### config.mk
export PLATFORM = asap7
export DESIGN_NAME = hi_lo_mult_div_flat
export DESIGN_NICKNAME = d
export VERILOG_FILES = /design/src/rtl/mult_div_pkg.sv /design/src/rtl/hi_lo_mult_div_if.sv /design/src/rtl/hi_lo_mult_div.sv /design/src/flat_wrapper.sv
export SDC_FILE = /design/constraint.sdc
export NUM_CORES = 1
export LEC_CHECK = 0
export ABC_AREA = 1
export BUFFER_PORTS_ARGS = -buffer_cell BUFx3_ASAP7_75t_R
export CELL_PAD_IN_SITES_DETAIL_PLACEMENT = 0
export CELL_PAD_IN_SITES_GLOBAL_PLACEMENT = 1
export CORE_ASPECT_RATIO = 1.25
export CORE_MARGIN = 1.5
export CORE_UTILIZATION = 50
export CORNER = WC
export DETAILED_ROUTE_END_ITERATION = 10
export PLACE_DENSITY = 0.83
export SYNTH_ARGS = -nofsm -noshare
export SYNTH_HDL_FRONTEND = slang
export SYNTH_SLANG_ARGS = --single-unit
export TNS_END_PERCENT = 1
### constraint.sdc
# times in ps, capacitances in fF
create_clock -name clk -period 950 [get_ports clk]
set_input_delay 95 -clock clk [delete_from_list [all_inputs] [get_ports clk]]
set_output_delay 95 -clock clk [all_outputs]
set_load 1 [all_outputs]
### src/rtl/mult_div_pkg.sv
// rtl/mult_div_pkg.sv - shared encodings and constants for the HI/LO multiply/divide unit
package mult_div_pkg;

   localparam int ITERATIONS = 32;

   typedef enum logic [1:0] {
      OP_MULT  = 2'b00,
      OP_MULTU = 2'b01,
      OP_DIV   = 2'b10,
      OP_DIVU  = 2'b11
   } op_e;

   typedef enum logic [2:0] {
      ST_IDLE     = 3'd0,
      ST_CALC     = 3'd1,
      ST_FIXUP    = 3'd2,
      ST_WRITE_LO = 3'd3,
      ST_WRITE_HI = 3'd4
   } state_e;

   // Two's-complement magnitude when the operand is treated as negative.
   function automatic logic [31:0] magnitude(input logic [31:0] value, input logic negative);
      return negative ? (~value + 32'd1) : value;
   endfunction

endpackage

### src/rtl/hi_lo_mult_div_if.sv
// rtl/hi_lo_mult_div_if.sv - operand request and HI/LO write bundle for the multiply/divide unit
interface hi_lo_mult_div_if;

   logic        start;
   logic [1:0]  op;
   logic [31:0] rs_value;
   logic [31:0] rt_value;
   logic        busy;
   logic [31:0] LO_input;
   logic [31:0] HI_input;
   logic        LO_write_enable;
   logic        HI_write_enable;

   // Control path / operand bus side.
   modport master (
      output start, op, rs_value, rt_value,
      input  busy, LO_input, HI_input, LO_write_enable, HI_write_enable
   );

   // Multiply/divide unit side.
   modport slave (
      input  start, op, rs_value, rt_value,
      output busy, LO_input, HI_input, LO_write_enable, HI_write_enable
   );

endinterface

### src/rtl/hi_lo_mult_div.sv
// rtl/hi_lo_mult_div.sv - iterative MULT/MULTU/DIV/DIVU unit feeding the HI/LO register file
module hi_lo_mult_div
   import mult_div_pkg::*;
(
   input  logic             clk,
   input  logic             reset,
   input  logic             clk_enable,
   hi_lo_mult_div_if.slave  bus
);

   localparam logic [5:0] LAST_ITER = 6'(ITERATIONS - 1);

   state_e      state;
   logic [5:0]  count;
   logic [63:0] acc;        // multiply: {partial product, multiplier}; divide: {remainder, quotient}
   logic [31:0] operand;    // multiplicand or divisor magnitude
   logic        is_div;
   logic        neg_lo;     // negate LO (or whole product for multiply) in FIXUP
   logic        neg_hi;     // negate HI (remainder) in FIXUP for divide
   logic [31:0] lo_result;
   logic [31:0] hi_result;

   op_e         op_sel;
   logic        start_div;
   logic        start_signed;
   logic        rs_neg;
   logic        rt_neg;
   logic [31:0] rs_mag;
   logic [31:0] rt_mag;
   logic        div_by_zero;

   logic [32:0] mul_sum;
   logic [63:0] mul_next;
   logic [32:0] div_shift;
   logic [32:0] div_diff;
   logic [63:0] div_next;
   logic [63:0] iter_next;

   logic [63:0] prod_fixed;
   logic [31:0] lo_fixed;
   logic [31:0] hi_fixed;

   // Decode the incoming request: operand class, signs and magnitudes.
   always_comb begin
      op_sel       = op_e'(bus.op);
      start_div    = (op_sel == OP_DIV) || (op_sel == OP_DIVU);
      start_signed = (op_sel == OP_MULT) || (op_sel == OP_DIV);
      rs_neg       = start_signed & bus.rs_value[31];
      rt_neg       = start_signed & bus.rt_value[31];
      rs_mag       = magnitude(bus.rs_value, rs_neg);
      rt_mag       = magnitude(bus.rt_value, rt_neg);
      div_by_zero  = start_div && (bus.rt_value == 32'd0);
   end

   // One shift-add or restoring-division step on the accumulator.
   always_comb begin
      mul_sum   = {1'b0, acc[63:32]} + (acc[0] ? {1'b0, operand} : 33'd0);
      mul_next  = {mul_sum, acc[31:1]};
      // Partial remainder is always below 2*divisor, so 33 bits hold the shift and its
      // difference; bit 32 of the difference set means the trial subtraction went negative.
      div_shift = {acc[63:32], acc[31]};
      div_diff  = div_shift - {1'b0, operand};
      div_next  = div_diff[32] ? {div_shift[31:0], acc[30:0], 1'b0}
                               : {div_diff[31:0],  acc[30:0], 1'b1};
      iter_next = is_div ? div_next : mul_next;
   end

   // Sign correction applied on the way out of FIXUP.
   always_comb begin
      prod_fixed = neg_lo ? (~acc + 64'd1) : acc;
      if (is_div) begin
         lo_fixed = neg_lo ? (~acc[31:0] + 32'd1) : acc[31:0];
         hi_fixed = neg_hi ? (~acc[63:32] + 32'd1) : acc[63:32];
      end else begin
         lo_fixed = prod_fixed[31:0];
         hi_fixed = prod_fixed[63:32];
      end
   end

   // Control FSM and datapath registers; everything freezes while clk_enable is low.
   always_ff @(posedge clk) begin
      if (clk_enable) begin
         if (reset) begin
            state     <= ST_IDLE;
            count     <= '0;
            acc       <= '0;
            operand   <= '0;
            is_div    <= 1'b0;
            neg_lo    <= 1'b0;
            neg_hi    <= 1'b0;
            lo_result <= '0;
            hi_result <= '0;
         end else begin
            case (state)
               ST_IDLE: begin
                  if (bus.start) begin
                     is_div <= start_div;
                     count  <= '0;
                     if (start_div) begin
                        operand <= rt_mag;
                        neg_lo  <= rs_neg ^ rt_neg;
                        neg_hi  <= rs_neg;
                     end else begin
                        operand <= rs_mag;
                        neg_lo  <= rs_neg ^ rt_neg;
                        neg_hi  <= rs_neg ^ rt_neg;
                     end
                     if (div_by_zero) begin
                        acc       <= '0;
                        lo_result <= 32'hFFFF_FFFF;
                        hi_result <= bus.rs_value;
                        state     <= ST_WRITE_LO;
                     end else begin
                        acc   <= start_div ? {32'd0, rs_mag} : {32'd0, rt_mag};
                        state <= ST_CALC;
                     end
                  end
               end
               ST_CALC: begin
                  acc   <= iter_next;
                  count <= count + 6'd1;
                  if (count == LAST_ITER) begin
                     state <= ST_FIXUP;
                  end
               end
               ST_FIXUP: begin
                  lo_result <= lo_fixed;
                  hi_result <= hi_fixed;
                  state     <= ST_WRITE_LO;
               end
               ST_WRITE_LO: begin
                  state <= ST_WRITE_HI;
               end
               ST_WRITE_HI: begin
                  state <= ST_IDLE;
               end
               default: begin
                  state <= ST_IDLE;
               end
            endcase
         end
      end
   end

   // Status and write strobes decoded from the registered state.
   always_comb begin
      bus.busy            = (state != ST_IDLE);
      bus.LO_input        = lo_result;
      bus.HI_input        = hi_result;
      bus.LO_write_enable = (state == ST_WRITE_LO) && clk_enable;
      bus.HI_write_enable = (state == ST_WRITE_HI) && clk_enable;
   end

endmodule

### src/flat_wrapper.sv
// flat-port wrapper written by rule: the top's interface ports become plain ports
module hi_lo_mult_div_flat import mult_div_pkg::*;
  (clk, reset, clk_enable, bus_start, bus_op, bus_rs_value, bus_rt_value, bus_busy, bus_LO_input, bus_HI_input, bus_LO_write_enable, bus_HI_write_enable);
  hi_lo_mult_div_if bus_i ();
  input  logic clk;
  input  logic reset;
  input  logic clk_enable;
  input wire logic [$bits(bus_i.start)-1:0] bus_start;
  input wire logic [$bits(bus_i.op)-1:0] bus_op;
  input wire logic [$bits(bus_i.rs_value)-1:0] bus_rs_value;
  input wire logic [$bits(bus_i.rt_value)-1:0] bus_rt_value;
  output wire logic [$bits(bus_i.busy)-1:0] bus_busy;
  output wire logic [$bits(bus_i.LO_input)-1:0] bus_LO_input;
  output wire logic [$bits(bus_i.HI_input)-1:0] bus_HI_input;
  output wire logic [$bits(bus_i.LO_write_enable)-1:0] bus_LO_write_enable;
  output wire logic [$bits(bus_i.HI_write_enable)-1:0] bus_HI_write_enable;
  assign bus_i.start = bus_start;
  assign bus_i.op = bus_op;
  assign bus_i.rs_value = bus_rs_value;
  assign bus_i.rt_value = bus_rt_value;
  assign bus_busy = bus_i.busy;
  assign bus_LO_input = bus_i.LO_input;
  assign bus_HI_input = bus_i.HI_input;
  assign bus_LO_write_enable = bus_i.LO_write_enable;
  assign bus_HI_write_enable = bus_i.HI_write_enable;
  hi_lo_mult_div u_core (.clk(clk), .reset(reset), .clk_enable(clk_enable), .bus(bus_i));
endmodule
==> results of run 1 <==
==> power by group through the flow <==
stage,combinational (W),sequential [W],clock [W]
after floorplan,0.00106,0.000341,0
after global placement,0.00119,0.000393,0
after detailed placement,0.00120,0.000393,0
after CTS,0.00120,0.000387,0.000201
after global routing,0.00126,0.000393,0.000206
final,0.00122,0.000389,0.000200
==> per-stage QoR <==
step	area, um^2	utilization	total power [W]	hold WS [ps]	setup slack (ps)
floorplan	311	-	0.00140	74.0	322
global placement	319	0.520	0.00159	76.3	211
detailed placement	319	0.520	0.00159	76.9	205
CTS	328	0.536	0.00179	7.48	196
global route	328	0.536	0.00186	6.37	168
finish	328	0.536	0.00181	10.6	186
==> metal layers <==
| layer | wire (um) | share of wire | vias up | global-route usage |
|---|---|---|---|---|
| M1 | - | - | 9387 | - |
| M2 | 3090 | 0.33 | 14121 | 0.288 |
| M3 | 4910 | 0.53 | 1688 | 0.313 |
| M4 | 816 | 0.088 | 227 | 0.0262 |
| M5 | 470 | 0.051 | 0 | 0.0479 |
| M6 | 0 | 0 | 0 | 0 |
| M7 | 0 | 0 | - | 0 |
==> worst reg2reg max path, stage delays in order, from the launching register on <==
cell	delay (ps)
DFFHQNx1	160
INVx2	64
NAND2x1	47
AOI21x1	38
AOI21x1	33
OAI21x1	30
OAI21x1	49
NAND2x2	25
XOR2x2	153
BUFx2	89
AOI21x1	22
AOI21x1	26
OAI21x1	17
==> Yosys cell counts (2+ instances only) <==
master	instances	area share
NAND3x1	36	0.019
AO32x1	3	0.0011
AO221x1	22	0.010
AO21x1	163	0.046
AOI211x1	19	0.011
XNOR2x2	23	0.012
MAJx2	7	0.0030
AOI21x1	246	0.092
NOR2x1	335	0.094
NAND2x1	358	0.10
BUFx4f	10	0.0038
OR4x1	8	0.0026
OR3x1	38	0.011
BUFx3	27	0.0076
BUFx4	2	0.00066
OAI22x1	43	0.020
OAI21x1	284	0.11
AND4x1	19	0.0062
AND2x2	125	0.035
AND3x1	71	0.020
NAND2x2	13	0.0061
BUFx2	98	0.023
AO22x1	15	0.0063
FAx1	2	0.0013
INVx2	17	0.0032
NOR2x2	6	0.0028
XNOR2x1	5	0.0028
BUFx6f	15	0.0070
DFFHQNx1	172	0.16
OR2x2	8	0.0023
OA21x2	78	0.026
BUFx12f	3	0.0025
NOR3x1	20	0.010
XOR2x2	139	0.072
AOI22x1	18	0.0084
OA22x2	10	0.0047
INVx1	392	0.055
==> layout make-up <==
cell class,count,area (um^2),share of cell area
multi-input combinational,2120,229,0.696
timing repair buffer,183,15.7,0.0478
inverter,409,18.3,0.0556
tap,204,5.95,0.0181
sequential,172,50.2,0.153
clock inverter,15,4.36,0.0133
clock buffer,17,5.31,0.0162
==> how the worst max path moves through the flow <==
stage,cells after the start,slack [ps],start,to
after detailed placement,14,205,u_core.acc[31]$_SDFFCE_PP0P_,u_core.acc[58]$_SDFFCE_PP0P_
after CTS,12,196,u_core.acc[42]$_SDFFCE_PP0P_,u_core.acc[58]$_SDFFCE_PP0P_
after floorplan,15,322,u_core.acc[31]$_SDFFCE_PP0P_,u_core.acc[54]$_SDFFCE_PP0P_
final,12,186,u_core.acc[42]$_SDFFCE_PP0P_,u_core.acc[58]$_SDFFCE_PP0P_
after global routing,12,168,u_core.acc[42]$_SDFFCE_PP0P_,u_core.acc[56]$_SDFFCE_PP0P_
after global placement,14,211,u_core.acc[31]$_SDFFCE_PP0P_,u_core.acc[57]$_SDFFCE_PP0P_
==> state kept, by name (all words and copies together) (netlist names) <==
| name | count |
|---|---|
| u_core.bus.LO_input | 32 |
| u_core.neg_hi | 1 |
| u_core.state | 3 |
| u_core.neg_lo | 1 |
| u_core.operand | 32 |
| u_core.is_div | 1 |
| u_core.bus.HI_input | 32 |
| u_core.acc | 64 |
| u_core.count | 6 |
==> logic make-up after synthesis <==
| family | share of synthesized area |
|---|---|
| and+or+nand+nor | 0.312 |
| adders and majority gates | 0.00427 |
| AOI/OAI and AO/OA | 0.332 |
| xor gates and xnor gates | 0.0864 |
| DFF | 0.161 |
| buffers and inverters | 0.103 |
==> flow_summary.json, run 1 <==
{
  "area_growth_pct": 5.65,
  "dr.first_iter.drc_count": 356,
  "io_buffers": 136,
  "cp_cell_sequence": "INVx2 -> NAND2x1 -> AOI21x1 -> AOI21x1 -> OAI21x1 -> OAI21x1 -> NAND2x2 -> XOR2x2 -> BUFx2 -> AOI21x1 -> AOI21x1 -> OAI21x1",
  "hold_path_end": "u_core.bus.HI_input[18]$_SDFFCE_PP0P_",
  "antenna_cells": 0,
  "fmax_mhz": 1310,
  "clk_pin_slew_worst_paths_ps": 24,
  "grt_max_degree": 70,
  "pwr-share-seq": 0.216,
  "clockBufferDepth": 2,
  "crit_fanout": 27,
  "ys_types": 44,
  "powerDensity_nw_per_um2": 5500,
  "power_frac_comb": 0.673,
  "core_um2": 613,
  "fin_crit_ps": 764,
  "critPathRequiredTime_ps": 1057,
  "rsz0062_at_grt": "no",
  "worst_slew_pin_slew_ps": 278,
  "cts_tree": "built",
  "cts_root_buffer": "BUFx8",
  "slowest_stage": "DFFHQNx1",
  "endpoint_kind": "flip-flop",
  "grt_first_pass_wirelength_um": 13500,
  "drc": 0,
  "place_congestion": 0.656,
  "h-tree-depth": 4,
  "ys_ff_latch": 172,
  "final_max_slew_viol_count": 0,
  "hold_depth": 3,
  "die_w_um": 25.3,
  "critical_path.top_delay_family": "compound AO/OA/AOI/OAI gates",
  "ys_warn_count": 1,
  "yosysSeqAreaShare": 0.161,
  "wl_per_cell_um": 2.98,
  "swShare": 0.506,
  "cap_violations": 0,
  "final_common_cell": "INVx1",
  "place_hpwl_um": 7800,
  "postCtsHoldBufs": 0,
  "p_sw_w": 0.000915,
  "cp.arrival_ps": 872,
  "ys_async_sr_fraction": 0,
  "peakVddDrop_mv": 2.10,
  "clock-sinks": 172,
  "reg2reg_depth": 12,
  "ios": 137,
  "relSlewSlack": 0.131,
  "intPower_w": 0.000887,
  "setup_viol": 0,
  "final.setup_skew_ps": 11.9,
  "via_per_inst": 8.15,
  "worstSetupPathType": "flip-flop to flip-flop",
  "cts_resized": 0,
  "die_h_um": 30.9,
  "synth_ff_type": "DFFHQNx1",
  "p_clk_frac": 0.111,
  "grt.overflow.total": 0,
  "numCtsBuffers": 17,
  "drtAntennaViolNets": 0,
  "drive_above_1_share": 0.225,
  "cts_setup_buffers": 0,
  "r2r_end": "u_core.acc[58]$_SDFFCE_PP0P_",
  "hold_path_startpoint": "bus_rs_value[18]",
  "mostFrequentLayoutCells": "INVx1 (386), NAND2x1 (358), NOR2x1 (335)",
  "vias": 25423,
  "fill_cells": 3378,
  "firstDrtPassIters": 4,
  "crit_path_start_kind": "flip-flop",
  "core.rowCount": 102,
  "r2r-start": "u_core.acc[42]$_SDFFCE_PP0P_",
  "r2r_setup_slack_ps": 186,
  "clkLatencyLatePin_ps": 122,
  "die_area_um2": 781,
  "p_leak_nw": 4100,
  "outcome": "complete, no violations",
  "finalHoldViolCount": 0,
  "period_share": 0.805,
  "synthesis.nets": 2929,
  "grt_pass1_vias": 22588,
  "path_buf_inv": 2,
  "start_util": 0.507,
  "worst_hold_path_type": "input port to flip-flop",
  "dp_cells": 3088,
  "synth_area_per_cell_um2": 0.109,
  "grt.total_usage": 0.140,
  "fin_tns_setup_ps": 0,
  "final_nets": 2975,
  "drt-total-wl_um": 9290,
  "fin_cells": 3120,
  "synth_area_um2": 311,
  "synthCells": 2857,
  "cp_common_cell": "AOI21x1",
  "cpPeakStageDelay_ps": 160
}
Power figures use the tool's default switching activity.
==> run 2: changes to the inputs <==
CORE_UTILIZATION = 49   (was 50)
PLACE_DENSITY = 0.81   (was 0.83)
clock period = 750 ps   (was 950 ps; I/O delays follow)
==> run 2 against run 1 <==
  * The run now ends with slew limit unresolved
  * Sequential share of layout area decreased by 0.22 points
  * Die area increased by 1.8%
  * Sequential power increased by 23%
  * Hold slack improved by 3.1 ps
  * Clock-buffer cell count unchanged
  * Final cell count increased by 2.1%
  * Utilization decreased by 0.38 points
  * Clock skew increased by 1.1 ps
==> flow_summary.json, run 2 (synthesis results as in run 1) <==
{
  "outcome": "finished with violations",
  "violations": "slew limit",
  "drtAntennaViolNets": 0,
  "clkLatencyLatePin_ps": 125,
  "final_common_cell": "INVx1",
  "r2r_setup_slack_ps": 58,
  "fin_cells": 3184,
  "clk_pin_slew_worst_paths_ps": 23,
  "endpoint": "u_core.acc[50]$_SDFFCE_PP0P_",
  "dp_cells": 3129,
  "top_usage_layer": "M3",
  "h-tree-depth": 4,
  "die_w_um": 25.5,
  "grt.overflow.total": 0,
  "place_hpwl_um": 7840,
  "period_share": 0.922,
  "clock-sinks": 172,
  "grtUsagem4": 0.0275,
  "ff_latch_area_um2": 50.2,
  "start_util": 0.497,
  "io_buffers": 136,
  "fin_tns_setup_ps": 0,
  "numCtsBuffers": 17,
  "layout_setup_ws_ps": 58.2,
  "final_max_slew_viol_count": 9,
  "fin_crit_ps": 692,
  "core.rowCount": 103,
  "grt_first_pass_wirelength_um": 13500,
  "die_area_um2": 796,
  "endpoint_kind": "flip-flop",
  "fill_cells": 3413,
  "drc": 0,
  "place_congestion": 0.637,
  "finalHoldViolCount": 0,
  "powerDensity_nw_per_um2": 6880,
  "vias": 25560,
  "drt-total-wl_um": 9280,
  "reg2reg_depth": 15,
  "use_m2": 0.292,
  "firstDrtPassIters": 4,
  "dpl_worst_slack_ps": 75.0,
  "use_m3": 0.314,
  "rsz0062_at_grt": "no",
  "grt.total_usage": 0.139,
  "mostFrequentLayoutCells": "INVx1 (386), NAND2x1 (358), NOR2x1 (335)",
  "relSlewSlack": -0.0216,
  "final_nets": 3037,
  "drive_above_1_share": 0.241,
  "worst_hold_path_type": "input port to flip-flop",
  "cts_root_buffer": "BUFx8",
  "critPathRequiredTime_ps": 838,
  "grt_max_degree": 65,
  "core_um2": 626,
  "setup_viol": 0,
  "largest_reg_flops": 64,
  "crit_fanout": 15,
  "peakVddDrop_mv": 2.54,
  "grt_pass1_vias": 22849,
  "crit_path_start_kind": "flip-flop",
  "fmax_mhz": 1450,
  "r2r_end": "u_core.acc[50]$_SDFFCE_PP0P_",
  "cts_setup_buffers": 0,
  "antenna_cells": 0,
  "worstSetupPathType": "flip-flop to flip-flop",
  "cp.arrival_ps": 780,
  "via_per_inst": 8.03,
  "ios": 137,
  "final.setup_skew_ps": 13.1,
  "die_h_um": 31.2,
  "regMostFlops": "u_core.acc",
  "area_growth_pct": 7.21,
  "cap_violations": 0,
  "r2r-start": "u_core.acc[0]$_SDFFCE_PP0P_",
  "p_leak_nw": 4190,
  "worst_slew_pin_slew_ps": 327,
  "dr.first_iter.drc_count": 411,
  "hold_depth": 4,
  "startpoint": "u_core.acc[0]$_SDFFCE_PP0P_",
  "clockBufferDepth": 2,
  "multiInputGateArea_um2": 229,
  "wl_per_cell_um": 2.91,
  "cts_tree": "built"
}
## run 2: routing by layer
metal / vias to the layer above / part of all wire / wire (um)
M5: 4 / 0.039 / 359
M7: - / 0 / 0
M3: 1577 / 0.53 / 4930
M4: 218 / 0.083 / 768
M2: 14249 / 0.35 / 3220
M1: 9512 / - / -
M6: 0 / 0.00043 / 4
## run 2: per-stage QoR
| step | total power, W | utilization | hold WS, ps | cell area [um^2] |
|---|---|---|---|---|
| 2_1_floorplan | 0.00177 | - | 74.0 | 311 |
| 3_3_place_gp | 0.00201 | 0.514 | 76.2 | 322 |
| 3_5_place_dp | 0.00202 | 0.514 | 76.6 | 322 |
| 4_1_cts | 0.00228 | 0.532 | 2.82 | 333 |
| 5_1_grt | 0.00236 | 0.532 | 7.67 | 333 |
| 6_report | 0.00229 | 0.532 | 13.7 | 333 |
## run 2: layout make-up
cell class / count / area share
Clock buffer: 17 / 0.0159
Clock inverter: 15 / 0.0129
Inverter: 409 / 0.0548
Multi-Input combinational cell: 2120 / 0.686
Sequential cell: 172 / 0.151
Tap cell: 206 / 0.0180
Timing Repair Buffer: 245 / 0.0616
## run 2: worst min path at each step
stage | startpoint | endpoint | slack [ps]
floorplan | u_core.bus.LO_input[27]$_SDFFCE_PP0P_ | u_core.bus.LO_input[27]$_SDFFCE_PP0P_ | 74
global placement | u_core.bus.LO_input[21]$_SDFFCE_PP0P_ | u_core.bus.LO_input[21]$_SDFFCE_PP0P_ | 76
detailed placement | u_core.bus.LO_input[28]$_SDFFCE_PP0P_ | u_core.bus.LO_input[28]$_SDFFCE_PP0P_ | 77
CTS | bus_rs_value[0] | u_core.operand[0]$_SDFFCE_PP0P_ | 3
global route | bus_rt_value[27] | u_core.operand[27]$_SDFFCE_PP0P_ | 8
finish | bus_rs_value[18] | u_core.bus.HI_input[18]$_SDFFCE_PP0P_ | 14
## run 2: where the power goes
group | switching (W) | internal, W | total [W]
sequential | 0.000107 | 0.000371 | 0.000478
clock | 0.000122 | 0.000136 | 0.000257
combinational | 0.000925 | 0.000629 | 0.00156
## run 2: timing repair
action,CTS,global route
hold buffers,22,1
hold endpoints to repair,22,1
resized for setup,0,0
## run 2: worst max-delay path, cell delays in order (launching register included)
cell and delay (ps):
DFFHQNx3 136, BUFx6f 55, BUFx2 52, NOR2x1 40
XOR2x2 63, NAND2x1 42, NOR2x1 39, INVx1 32
NOR2x1 28, INVx1 30, AOI21x1 21, NOR2x1 25
OAI21x1 19, NOR2x1 29, AOI21x1 20, OAI21x1 20
==> run 3: changes to the inputs <==
BUFFER_PORTS_ARGS = unset   (was -buffer_cell BUFx3_ASAP7_75t_R)
CORE_UTILIZATION = 50   (was 49)
DONT_BUFFER_PORTS = 1   (was unset)
PLACE_DENSITY = 0.8   (was 0.81)
==> run 3 against run 2 <==
  * The run ends with hold timing unresolved
  * Largest cell class unchanged
  * Die area is 1.8% lower
  * Worst setup slack worse by 3.4 ps
  * Hold slack got worse by 14 ps
  * Sequential share of layout area is 0.41 points higher
  * Final cell count decreased by 3.1%
  * Design area down 2.6%
  * Clock skew down 0.89 ps
==> flow_summary.json, run 3 (synthesis results as in run 1) <==
{
  "outcome": "finished with violations",
  "violations": "hold timing",
  "drt-total-wl_um": 9430,
  "clockBufferDepth": 2,
  "mostFrequentLayoutCells": "INVx1 (386), NAND2x1 (358), NOR2x1 (335)",
  "p_leak_nw": 4030,
  "clock-sinks": 172,
  "largest_reg_flops": 64,
  "grt.overflow.total": 0,
  "fill_cells": 3352,
  "final_nets": 2941,
  "grt_max_degree": 56,
  "ios": 137,
  "cp.arrival_ps": 783,
  "finalHoldViolCount": 1,
  "h-tree-depth": 4,
  "timing.hold.ws_ps": -0.233,
  "dr.first_iter.drc_count": 353,
  "endpoint": "u_core.acc[58]$_SDFFCE_PP0P_",
  "numCtsBuffers": 17,
  "core.rowCount": 102,
  "clk_pin_slew_worst_paths_ps": 27,
  "final_max_slew_viol_count": 0,
  "fin_crit_ps": 695,
  "crit_fanout": 15,
  "worst_slew_pin_slew_ps": 273,
  "cpPeakStageDelay_ps": 160,
  "endpoint_kind": "flip-flop",
  "wl_m2_um": 3060,
  "core_um2": 613,
  "via_per_inst": 8.16,
  "r2r_end": "u_core.acc[58]$_SDFFCE_PP0P_",
  "drtAntennaViolNets": 0,
  "route.m4.wl_um": 869,
  "start_util": 0.507,
  "dp_cells": 2998,
  "grt_pass1_vias": 22459,
  "setup_viol": 0,
  "wl_per_cell_um": 3.06,
  "final_common_cell": "INVx1",
  "multiInputGateArea_um2": 229,
  "startpoint": "u_core.acc[0]$_SDFFCE_PP0P_",
  "drc": 0,
  "grt.total_usage": 0.142,
  "r2r_setup_slack_ps": 55,
  "vias": 25167,
  "drive_above_1_share": 0.215,
  "wl_m3_um": 4960,
  "final.setup_skew_ps": 12.2,
  "cts_root_buffer": "BUFx8",
  "r2r-start": "u_core.acc[0]$_SDFFCE_PP0P_",
  "slowest_stage": "DFFHQNx3",
  "fin_area_um2": 325,
  "reg2reg_depth": 14,
  "firstDrtPassIters": 4,
  "fin_tns_setup_ps": 0,
  "grt_first_pass_wirelength_um": 13500,
  "worstSetupPathType": "flip-flop to flip-flop",
  "crit_path_start_kind": "flip-flop",
  "die_area_um2": 781,
  "antenna_cells": 0,
  "cp_cell_sequence": "BUFx2 -> NOR2x1 -> XOR2x2 -> NAND2x1 -> NOR2x1 -> INVx1 -> NOR2x1 -> INVx1 -> NOR2x1 -> OAI21x1 -> NAND3x1 -> AOI21x1 -> AOI21x1 -> OAI21x1",
  "powerDensity_nw_per_um2": 6940,
  "cts_resized": 0,
  "period_share": 0.927,
  "cts_tree": "built",
  "ff_latch_area_um2": 50.2,
  "die_h_um": 30.9,
  "cap_violations": 0,
  "cp_common_cell": "NOR2x1",
  "peakVddDrop_mv": 3.21,
  "regMostFlops": "u_core.acc",
  "dpl_worst_slack_ps": 69.5,
  "worst_hold_path_type": "input port to flip-flop",
  "area_growth_pct": 4.39,
  "io_buffers": 0,
  "fin_cells": 3086,
  "clkLatencyLatePin_ps": 123,
  "rsz0062_at_grt": "no",
  "layout_setup_ws_ps": 54.9,
  "placed_area_um2": 311,
  "place_hpwl_um": 7820,
  "place_congestion": 0.653,
  "relSlewSlack": 0.146,
  "die_w_um": 25.3,
  "critPathRequiredTime_ps": 838,
  "fmax_mhz": 1440
}
run 3: cell count changes in the layout (fill, tap and decap cells not counted), sizes merged:
cell	change
BUF	-94
CKINVDC	-1
INV	-1
run 3: worst max-delay path, delay by kind of cell, from the launching register on:
family,cells,cell delay [ps]
flip-flops,1,160
AND/OR/NAND/NOR,6,197
XOR/XNOR,1,62
AO/OA/AOI/OAI,4,95
buffers and inverters,3,143
run 3: metal layers:
metal,GRT usage,part of all wire,vias up
M5,0.0515,0.057,0
M1,-,-,9321
M4,0.0335,0.092,258
M7,0.000141,0,-
M6,0,0,0
M2,0.280,0.32,13894
M3,0.318,0.53,1694
run 3: worst min-delay path by stage:
stage	from	end	slack, ps	depth (start not counted)
2_1_floorplan	u_core.bus.LO_input[27]$_SDFFCE_PP0P_	u_core.bus.LO_input[27]$_SDFFCE_PP0P_	74	1
3_3_place_gp	u_core.bus.LO_input[31]$_SDFFCE_PP0P_	u_core.bus.LO_input[31]$_SDFFCE_PP0P_	76	1
3_5_place_dp	u_core.bus.LO_input[4]$_SDFFCE_PP0P_	u_core.bus.LO_input[4]$_SDFFCE_PP0P_	77	1
4_1_cts	bus_rs_value[26]	u_core.bus.HI_input[26]$_SDFFCE_PP0P_	0.3	3
5_1_grt	bus_rs_value[26]	u_core.operand[26]$_SDFFCE_PP0P_	3	4
6_report	bus_rs_value[25]	u_core.bus.HI_input[25]$_SDFFCE_PP0P_	-0.2	3
run 3: cell type report:
type / count / area share
Timing Repair Buffer: 149 / 0.0355
Clock inverter: 13 / 0.0116
Multi-Input combinational cell: 2120 / 0.705
Clock buffer: 19 / 0.0190
Tap cell: 204 / 0.0183
Inverter: 409 / 0.0562
Sequential cell: 172 / 0.155
run 3: timing repair:
item / CTS / global route
setup buffers: 0 / 0
endpoints found under the hold margin: 62 / 1
hold buffers: 55 / 1
run 3: report_power, final:
group | switching (W) | internal [W]
clock network | 0.000115 | 0.000154
logic | 0.000923 | 0.000583
registers | 0.000103 | 0.000371
total | 0.00114 | 0.00111
run 3: stage by stage:
stage | hold WS, ps | utilization | total power (W)
after global placement | 76.4 | 0.507 | 0.00195
after detailed placement | 76.7 | 0.507 | 0.00196
after floorplan | 74.0 | - | 0.00177
after global routing | 2.54 | 0.530 | 0.00232
final | -0.233 | 0.530 | 0.00225
after CTS | 0.301 | 0.530 | 0.00224
